===== src/rtl/adbg_apb4_biu.sv =====
// -----------------------------------------------------------------------------
// adbg_apb4_biu
//
// Purpose:
//   Bridges the debug bus core's BIU request interface onto an APB4 master port.
//   Every accepted request produces exactly one APB4 transfer (SETUP + ACCESS).
//   Requests with an illegal size or alignment complete at once with an error
//   and issue no APB cycle. Write data is replicated across byte lanes. Read
//   data is shifted down and masked so that the core always sees it
//   right-justified.
//
// Handshake (biu side):
//   The core raises biu_strb and holds it until it sees biu_rdy. biu_rdy is a
//   single-cycle pulse, and biu_err is meaningful only while biu_rdy is high.
//   After the pulse the block waits for biu_strb to fall before it accepts
//   another request, so a level that stays high never starts a second transfer.
//
// Optional feature (macro ADBG_APB4_BIU_TIMEOUT_EN):
//   When the macro is defined, an 8-bit watchdog aborts an ACCESS phase that
//   has not seen PREADY within TIMEOUT_CYCLES cycles, and reports biu_err.
//   When it is undefined, ACCESS waits for PREADY indefinitely.
//
// Ports:
//   biu_clk, biu_rst        clock (also PCLK), synchronous active-high reset
//   biu_strb, biu_rw        request level, 1 = write
//   biu_addr, biu_di        byte address, right-justified write data
//   biu_word_size           access size in bytes (1, 2 or 4 are legal)
//   biu_do, biu_rdy, biu_err  read data, completion pulse, error flag
//   PSEL..PPROT             APB4 master outputs
//   PRDATA, PREADY, PSLVERR APB4 slave responses
//   dbg_state               current FSM state (IDLE=0, SETUP=1, ACCESS=2, DONE=3)
// -----------------------------------------------------------------------------
module adbg_apb4_biu #(
  parameter int ADDR_WIDTH     = 32,
  parameter int DATA_WIDTH     = 32,
  parameter int TIMEOUT_CYCLES = 255
) (
  input  logic                  biu_clk,
  input  logic                  biu_rst,
  input  logic                  biu_strb,
  input  logic                  biu_rw,
  input  logic [ADDR_WIDTH-1:0] biu_addr,
  input  logic [DATA_WIDTH-1:0] biu_di,
  input  logic [3:0]            biu_word_size,
  output logic [DATA_WIDTH-1:0] biu_do,
  output logic                  biu_rdy,
  output logic                  biu_err,
  output logic                  PSEL,
  output logic                  PENABLE,
  output logic [ADDR_WIDTH-1:0] PADDR,
  output logic                  PWRITE,
  output logic [DATA_WIDTH-1:0] PWDATA,
  output logic [3:0]            PSTRB,
  output logic [2:0]            PPROT,
  input  logic [DATA_WIDTH-1:0] PRDATA,
  input  logic                  PREADY,
  input  logic                  PSLVERR,
  output logic [1:0]            dbg_state
);

  typedef enum logic [1:0] {
    IDLE   = 2'd0,
    SETUP  = 2'd1,
    ACCESS = 2'd2,
    DONE   = 2'd3
  } state_t;

  state_t state, state_next;

  // Only 32-bit data is supported, and the watchdog limit must fit the 8-bit
  // counter.
  if (DATA_WIDTH != 32 || TIMEOUT_CYCLES < 1 || TIMEOUT_CYCLES > 256) begin : g_param_check
    $error("adbg_apb4_biu: unsupported DATA_WIDTH or TIMEOUT_CYCLES");
  end

  // Captured request attributes that the read-return alignment needs later.
  logic [1:0] addr_lo_q;
  logic [3:0] size_q;

  // Request decode, evaluated against the live biu_* inputs while in IDLE.
  logic                  req_legal;
  logic [3:0]            lane_strb;
  logic [DATA_WIDTH-1:0] lane_wdata;

  always_comb begin
    req_legal  = 1'b0;
    lane_strb  = 4'b0000;
    lane_wdata = '0;
    case (biu_word_size)
      4'd1: begin
        req_legal  = 1'b1;
        lane_strb  = 4'b0001 << biu_addr[1:0];
        lane_wdata = {4{biu_di[7:0]}};
      end
      4'd2: begin
        req_legal  = ~biu_addr[0];
        lane_strb  = 4'b0011 << biu_addr[1:0];
        lane_wdata = {2{biu_di[15:0]}};
      end
      4'd4: begin
        req_legal  = (biu_addr[1:0] == 2'b00);
        lane_strb  = 4'b1111;
        lane_wdata = biu_di;
      end
      default: begin
        req_legal  = 1'b0;
      end
    endcase
  end

  // Read-return path: move the addressed lane down to bit 0, then clear the
  // bytes that lie outside the access size.
  logic [DATA_WIDTH-1:0] rdata_shift;
  logic [DATA_WIDTH-1:0] rdata_aligned;

  assign rdata_shift = PRDATA >> {addr_lo_q, 3'b000};

  always_comb begin
    rdata_aligned = rdata_shift;
    case (size_q)
      4'd1:    rdata_aligned = {{(DATA_WIDTH-8){1'b0}}, rdata_shift[7:0]};
      4'd2:    rdata_aligned = {{(DATA_WIDTH-16){1'b0}}, rdata_shift[15:0]};
      default: rdata_aligned = rdata_shift;
    endcase
  end

  // Watchdog: timeout_hit flags the last ACCESS cycle before an abort. A
  // PREADY in that same cycle takes priority, because both the FSM and the
  // output register test PREADY first.
  logic timeout_hit;

`ifdef ADBG_APB4_BIU_TIMEOUT_EN
  logic [7:0] to_cnt;

  always_ff @(posedge biu_clk) begin
    if (biu_rst) begin
      to_cnt <= 8'd0;
    end else if (state == SETUP) begin
      to_cnt <= 8'd0;
    end else if (state == ACCESS && !PREADY) begin
      to_cnt <= to_cnt + 8'd1;
    end
  end

  assign timeout_hit = (state == ACCESS) && !PREADY &&
                       (to_cnt == 8'(TIMEOUT_CYCLES - 1));
`else
  assign timeout_hit = 1'b0;
`endif

  // Next-state logic.
  always_comb begin
    state_next = state;
    case (state)
      IDLE: begin
        if (biu_strb) state_next = req_legal ? SETUP : DONE;
      end
      SETUP: begin
        state_next = ACCESS;
      end
      ACCESS: begin
        if (PREADY || timeout_hit) state_next = DONE;
      end
      DONE: begin
        if (!biu_strb) state_next = IDLE;
      end
      default: begin
        state_next = IDLE;
      end
    endcase
  end

  // State and registered outputs. biu_rdy and biu_err default low every
  // cycle, so each of them is a one-cycle pulse.
  always_ff @(posedge biu_clk) begin
    if (biu_rst) begin
      state     <= IDLE;
      PSEL      <= 1'b0;
      PENABLE   <= 1'b0;
      PADDR     <= '0;
      PWRITE    <= 1'b0;
      PWDATA    <= '0;
      PSTRB     <= 4'b0000;
      biu_do    <= '0;
      biu_rdy   <= 1'b0;
      biu_err   <= 1'b0;
      addr_lo_q <= 2'b00;
      size_q    <= 4'd0;
    end else begin
      state   <= state_next;
      biu_rdy <= 1'b0;
      biu_err <= 1'b0;
      case (state)
        IDLE: begin
          if (biu_strb) begin
            if (req_legal) begin
              PSEL      <= 1'b1;
              PENABLE   <= 1'b0;
              PADDR     <= {biu_addr[ADDR_WIDTH-1:2], 2'b00};
              PWRITE    <= biu_rw;
              PSTRB     <= biu_rw ? lane_strb : 4'b0000;
              PWDATA    <= lane_wdata;
              addr_lo_q <= biu_addr[1:0];
              size_q    <= biu_word_size;
            end else begin
              biu_rdy <= 1'b1;
              biu_err <= 1'b1;
            end
          end
        end
        SETUP: begin
          PENABLE <= 1'b1;
        end
        ACCESS: begin
          if (PREADY) begin
            PSEL    <= 1'b0;
            PENABLE <= 1'b0;
            biu_rdy <= 1'b1;
            biu_err <= PSLVERR;
            // biu_do changes only when a read completes without an error.
            if (!PWRITE && !PSLVERR) biu_do <= rdata_aligned;
          end else if (timeout_hit) begin
            PSEL    <= 1'b0;
            PENABLE <= 1'b0;
            biu_rdy <= 1'b1;
            biu_err <= 1'b1;
          end
        end
        default: begin
        end
      endcase
    end
  end

  assign PPROT     = 3'b001;
  assign dbg_state = state;

endmodule


===== config.mk =====
export PLATFORM = ihp-sg13g2
export DESIGN_NAME = adbg_apb4_biu
export DESIGN_NICKNAME = d
export VERILOG_FILES = /design/src/rtl/adbg_apb4_biu.sv
export SDC_FILE = /design/constraint.sdc
export NUM_CORES = 1
export LEC_CHECK = 0
export ABC_AREA = 1
export BUFFER_PORTS_ARGS = -buffer_cell sg13g2_buf_2
export CAP_MARGIN = 20
export CORE_AREA = 22 22 180 167
export DETAILED_ROUTE_END_ITERATION = 8
export DIE_AREA = 0 0 202 189
export PLACE_DENSITY_LB_ADDON = 0.25
export SETUP_SLACK_MARGIN = 0.15
export SLEW_MARGIN = 5
export SYNTH_ARGS = -nofsm -noshare
export SYNTH_HDL_FRONTEND = slang
export SYNTH_SLANG_ARGS = --single-unit

===== constraint.sdc =====
create_clock -name biu_clk -period 1.2 [get_ports biu_clk]
set_clock_uncertainty 0.1 [all_clocks]
set_input_delay 0.12 -clock biu_clk [delete_from_list [all_inputs] [get_ports biu_clk]]
set_output_delay 0.12 -clock biu_clk [all_outputs]
set_load 0.01 [all_outputs]

* After elaboration in Yosys (flattened, before gate mapping) *
Cells that the tools add are included.

storage, ports and cells
  output and inout port bits = 110
  word-level logic and storage cells = 63
  flip-flop bits (word level) = 111
  input bits = 106

cells by class
  mux-type cells = 23
  bitwise operators = 1
  equality and inequality tests = 12
  reduce and logical (&&, ||, !) cells = 12
  shifts and indexed selects = 3

operators by type and width
  cell                                                                    count
  32-bit case mux with 3 select lines                                     1
  32-bit case mux with 2 select lines                                     1
  32-bit by 5-bit >> shifter with 32-bit output                           1
  4-bit case mux with 3 select lines                                      1
  1-bit 2-to-1 mux                                                        9
  3-bit AND reduction                                                     3
  4-bit by 1-bit equality test with 1-bit output (second input constant)  2
  4-bit by 2-bit equality test with 1-bit output (second input constant)  2
  2-bit 2-to-1 mux                                                        4
  2-bit inequality test (second input constant)                           4
  2-bit case mux with 4 select lines                                      1
  4-bit AND reduction                                                     2
  1-bit case mux with 2 select lines                                      3
  1-bit case mux with 3 select lines                                      2
  2-bit equality test (second input constant)                             2
  4-bit by 3-bit equality test with 1-bit output (second input constant)  1
  2-bit zero test                                                         2
  4-bit 2-to-1 mux                                                        1
  1-bit by 2-bit << shifter with 4-bit output (first input constant)      1
  2-bit by 2-bit << shifter with 4-bit output (first input constant)      1
  3-bit nonzero test                                                      1
  2-bit by 1-bit equality test with 1-bit output (second input constant)  1
  1-bit zero test                                                         2
  2-bit nonzero test                                                      1
  other kinds (2)                                                         2

* Logic depth before layout (Yosys ltp) *
  depth after elaboration = 5
  depth in mapped cells = 12
  depth with buffers taken out = 10

* Least setup slack after synthesis *
No wires, ideal clock.

  path type = flip-flop to flip-flop
  from = reg state[0] (netlist: dbg_state[0])
  to = reg biu_do[17]
  buffers on the path = 3
  clock period less this slack = 1252 ps
  setup time = 126 ps
  data arrival time = 1026 ps
  cell stages (with the launch flop) = 10
  path slack = -52 ps
  required time = 974 ps
  path through = dfrbpq_1 > buf_8 > nor3_2 > nand2_2 > buf_4 > a21oi_2 > and2_1 > buf_8 > nand2_2 > a21oi_2

between the ends
  word-level cells in the longest chain between the ends = 2

RTL lines
  what                                  RTL line  source
  start: declaration                    68        state_t state, state_next;
  start signal: assignment              190       state <= state_next;
  2-bit equality test                   193       case (state)
  3-bit AND reduction (no source line)  --
  end signal: assignment                221       if (!PWRITE && !PSLVERR) biu_do <= rdata_aligned;
  end: declaration                      45        output logic [DATA_WIDTH-1:0] biu_do,

Every way passes these cells.
A chain may end at the register's enable or synchronous reset.

* Final worst setup path *
  from = reg state[1] (netlist: dbg_state[1])
  to = reg PADDR[25]

between the ends
  word-level cells in the longest chain between the ends = 2

RTL lines
  what                                  RTL line  source
  2-bit zero test                       193
  3-bit AND reduction (no source line)  --
  end signal: assignment                199       PADDR <= {biu_addr[ADDR_WIDTH-1:2], 2'b00};
  end: declaration                      50        output logic [ADDR_WIDTH-1:0] PADDR,

Every way passes these cells.

==> results.py <==
metrics = {
    "outcome": {
        "status": "finished, violations left",
        "violations": "fanout limit, setup timing",
    },
    "placed_design": {
        "gp_congestion": 0.598,
        "detailed_place_hpwl_mm": 21.9,
        "numPortBuffers": 210,
        "dp.cells": 1071,
    },
    "route": {
        "vias": 6056,
        "wl_mm": 28.8,
        "wl_per_cell_um": 24.4,
        "drt-pass1-iter-count": 4,
        "drtIter0Drc": 416,
        "drc": 0,
        "ant_nets": 0,
        "via_per_inst": 5.12,
    },
    "power": {
        "power_density_nw_per_um2": 577,
        "internal-power_mw": 7.83,
        "p_sw_mw": 1.64,
        "power_frac_clock": 0.338,
        "power_frac_seq": 0.551,
        "power_leakage_nw": 534,
        "ir_drop_uv": 7850,
        "netSwitchingFraction": 0.173,
        "combPwrFrac": 0.111,
    },
    "setup_path": {
        "startpoint_type": "flip-flop",
        "slowest_stage": "dfrbpq_2",
        "path_max_fanout": 6,
        "cp_cell_sequence": "nor2_2, inv_2, nor2_2, nand3_1, buf_4, buf_8, buf_8, buf_1, a21oi_1",
        "cp.required_ns": 1.27,
        "critPathKind": "reg2reg",
        "reg2reg_depth": 9,
        "timing.rr.start": "dbg_state[1]",
        "worstSetupStartpoint": "dbg_state[1]",
        "r2r_setup_slack_ns": -0.05,
        "max_stage_delay_ns": 0.20,
        "cp-endpoint": "PADDR[25]",
        "reg2reg_to": "PADDR[25]",
        "arrival_ns": 1.32,
        "end_kind": "flip-flop",
    },
    "clocking": {
        "cts-root-buf": "buf_8",
        "numCtsBuffers": 17,
        "clk-insertion-delay-late_ns": 0.30,
        "cts_tree": "done",
        "clockBufferDepth": 2,
        "path_clk_slew_ns": 0.03,
        "cts.sink_count": 111,
        "htree_levels": 4,
    },
    "timing": {
        "fin_crit_ns": 1.25,
        "timing.final.crit_share": 1.05,
        "worstMarginPinSlew_ns": 0.261,
        "slew_viol_final": 0,
        "drv_fanout": 1,
        "max-slew-margin-rel": 0.896,
        "finalSetupViolCount": 36,
        "setup_slack_ns": -0.0542,
        "whs_ns": 0.0190,
        "finalHoldViolCount": 0,
        "grt_setup_unrepaired": "yes",
        "max_freq_mhz": 797,
    },
    "die": {
        "die_x_um": 202,
        "tap_cells": 0,
        "ioPinCount": 216,
        "core_area_um2": 22700,
        "die_h_um": 189,
        "die_area_um2": 38200,
        "start_util": 0.457,
        "num_rows": 38,
    },
    "worst_hold_path": {
        "min_path_type": "in2reg",
    },
    "logic_synthesis": {
        "ys_seq_elements": 111,
        "synthesis.instances": 689,
        "synth_area_um2": 10400,
        "ys_types": 27,
        "yosys-top-cells-area": "dfrbpq_1 52%, a21oi_1 10%, o21ai_1 7.7%, nor2_1 4.8%, inv_1 4.6%",
        "syn_avg_cell_area_um2": 15.1,
        "ys_warn_count": 1,
        "seq_area_frac_synth": 0.524,
        "synth_area_leader_cell": "dfrbpq_1",
        "synth_top_area_frac": 0.524,
    },
    "global_route": {
        "grt_pass1_wl_mm": 42.3,
        "grt_use_total": 0.0982,
        "grt_max_degree": 17,
        "globalRouteOverflowTotal": 0,
        "grt_pass1_vias": 6124,
        "antenna_found_initial": 0,
    },
    "finish": {
        "finalNonFillerCells": 1182,
        "fin_nets": 1276,
        "nFillCells": 1026,
        "diodes": 0,
        "syn2layout_area_growth_pct": 58.0,
        "drive_gt1_frac": 0.328,
    },
    "job": {
        "maxCapViolations": 0,
    },
}
## kinds of logic (layout without fill, tap and decap cells)
logic type             after synthesis  in the layout  synth area share
multiplexers                         1              1           0.00175
AO/OA/AOI/OAI                      231            231             0.210
buffers and inverters              145            524             0.105
other                                2            116           0.00140
flip-flops                         111            111             0.524
AND/OR/NAND/NOR                    199            199             0.157
## sequential cells by signal (all words and copies together) (netlist names), 2 cells and up
register and count:
dbg_state 2, PADDR 30, PSTRB 4, PWDATA 32, size_q 4, addr_lo_q 2
biu_do 32
## stage by stage
stage	setup TNS [ns]	setup WS (ns)	util	total power [mW]	area (um2)
after global routing	-5.93	-0.123	0.723	9.74	16400
after global placement	-3.09	-0.0801	0.611	6.05	13900
final	-0.581	-0.0542	0.723	9.46	16400
after floorplan	-0.106	-0.0120	-	5.69	11600
after detailed placement	-4.86	-0.147	0.611	6.06	13900
after CTS	-0.918	-0.0428	0.700	9.41	15900
## cell usage in the layout (no fill, tap or decap), drive strengths merged
cell type	instances
a22oi	18
nand2b	3
nand2	70
buf	375
mux2	1
o21ai	88
nor3	18
and3	1
tielo	4
nand3	15
dlygate4sd3	57
nor2	73
inv	92
a21oi	125
nor2b	10
nand4	7
and2	2
tiehi	112
dfrbpq	111
## synth_stat cells (all sizes together)
cell,count
nand2b,3
nand4,7
and3,1
tiehi,1
inv,91
nor2b,10
nor2,73
nand2,70
dfrbpq,111
a22oi,18
buf,54
nand3,15
nor3,18
tielo,1
and2,2
o21ai,88
a21oi,125
mux2,1
## power by group through the flow
| stage | Sequential [mW] | Combinational, mW | Clock, mW |
|---|---|---|---|
| 6_report | 5.22 | 1.05 | 3.20 |
| 5_1_grt | 5.22 | 1.15 | 3.37 |
| 4_1_cts | 5.21 | 0.952 | 3.25 |
| 3_5_place_dp | 5.26 | 0.792 | 0 |
| 3_3_place_gp | 5.26 | 0.783 | 0 |
| 2_1_floorplan | 5.28 | 0.416 | 0 |
## metal layers
| layer | global-route usage | wire length [um] |
|---|---|---|
| Metal4 | 0.00151 | 714 |
| Metal3 | 0.151 | 12200 |
| Metal5 | 0 | 0 |
| Metal2 | 0.253 | 15900 |
## worst max-delay path: cells and delay by family (launching register included)
family / cells / cell delay [ns]
buffers and inverters: 5 / 0.42
AND/OR/NAND/NOR: 3 / 0.31
flip-flops: 1 / 0.20
AO/OA/AOI/OAI: 1 / 0.09
## how the worst min path moves through the flow
stage	endpoint	startpoint	cells past startpoint	slack (ns)
floorplan	biu_err	PSLVERR	2	0.13
global placement	PADDR[15]	PADDR[15]	2	0.18
detailed placement	PADDR[11]	PADDR[11]	2	0.18
CTS	PWDATA[26]	biu_di[26]	5	0.00002
global route	PWDATA[21]	biu_di[21]	5	0.002
finish	PWDATA[30]	biu_di[30]	5	0.02
## area by class of cell
cell class                 count  area, um2  area share
tie                          116        842      0.0514
inverter                      91        532      0.0324
clock buffer                  30        844      0.0515
sequential                   111       5440       0.332
clock inverter                 1       5.44    0.000332
timing repair buffer         402       4640       0.283
multi-input combinational    431       4090       0.250
## timing repair
action | CTS | global route
hold endpoints to repair | 59 | 0
setup buffers | 11 | 12
resized for setup | 22 | 51
setup endpoints to repair | 105 | 111
hold buffers | 57 | 0
pin swaps | 13 | 16
Power figures use the tool's default switching activity.
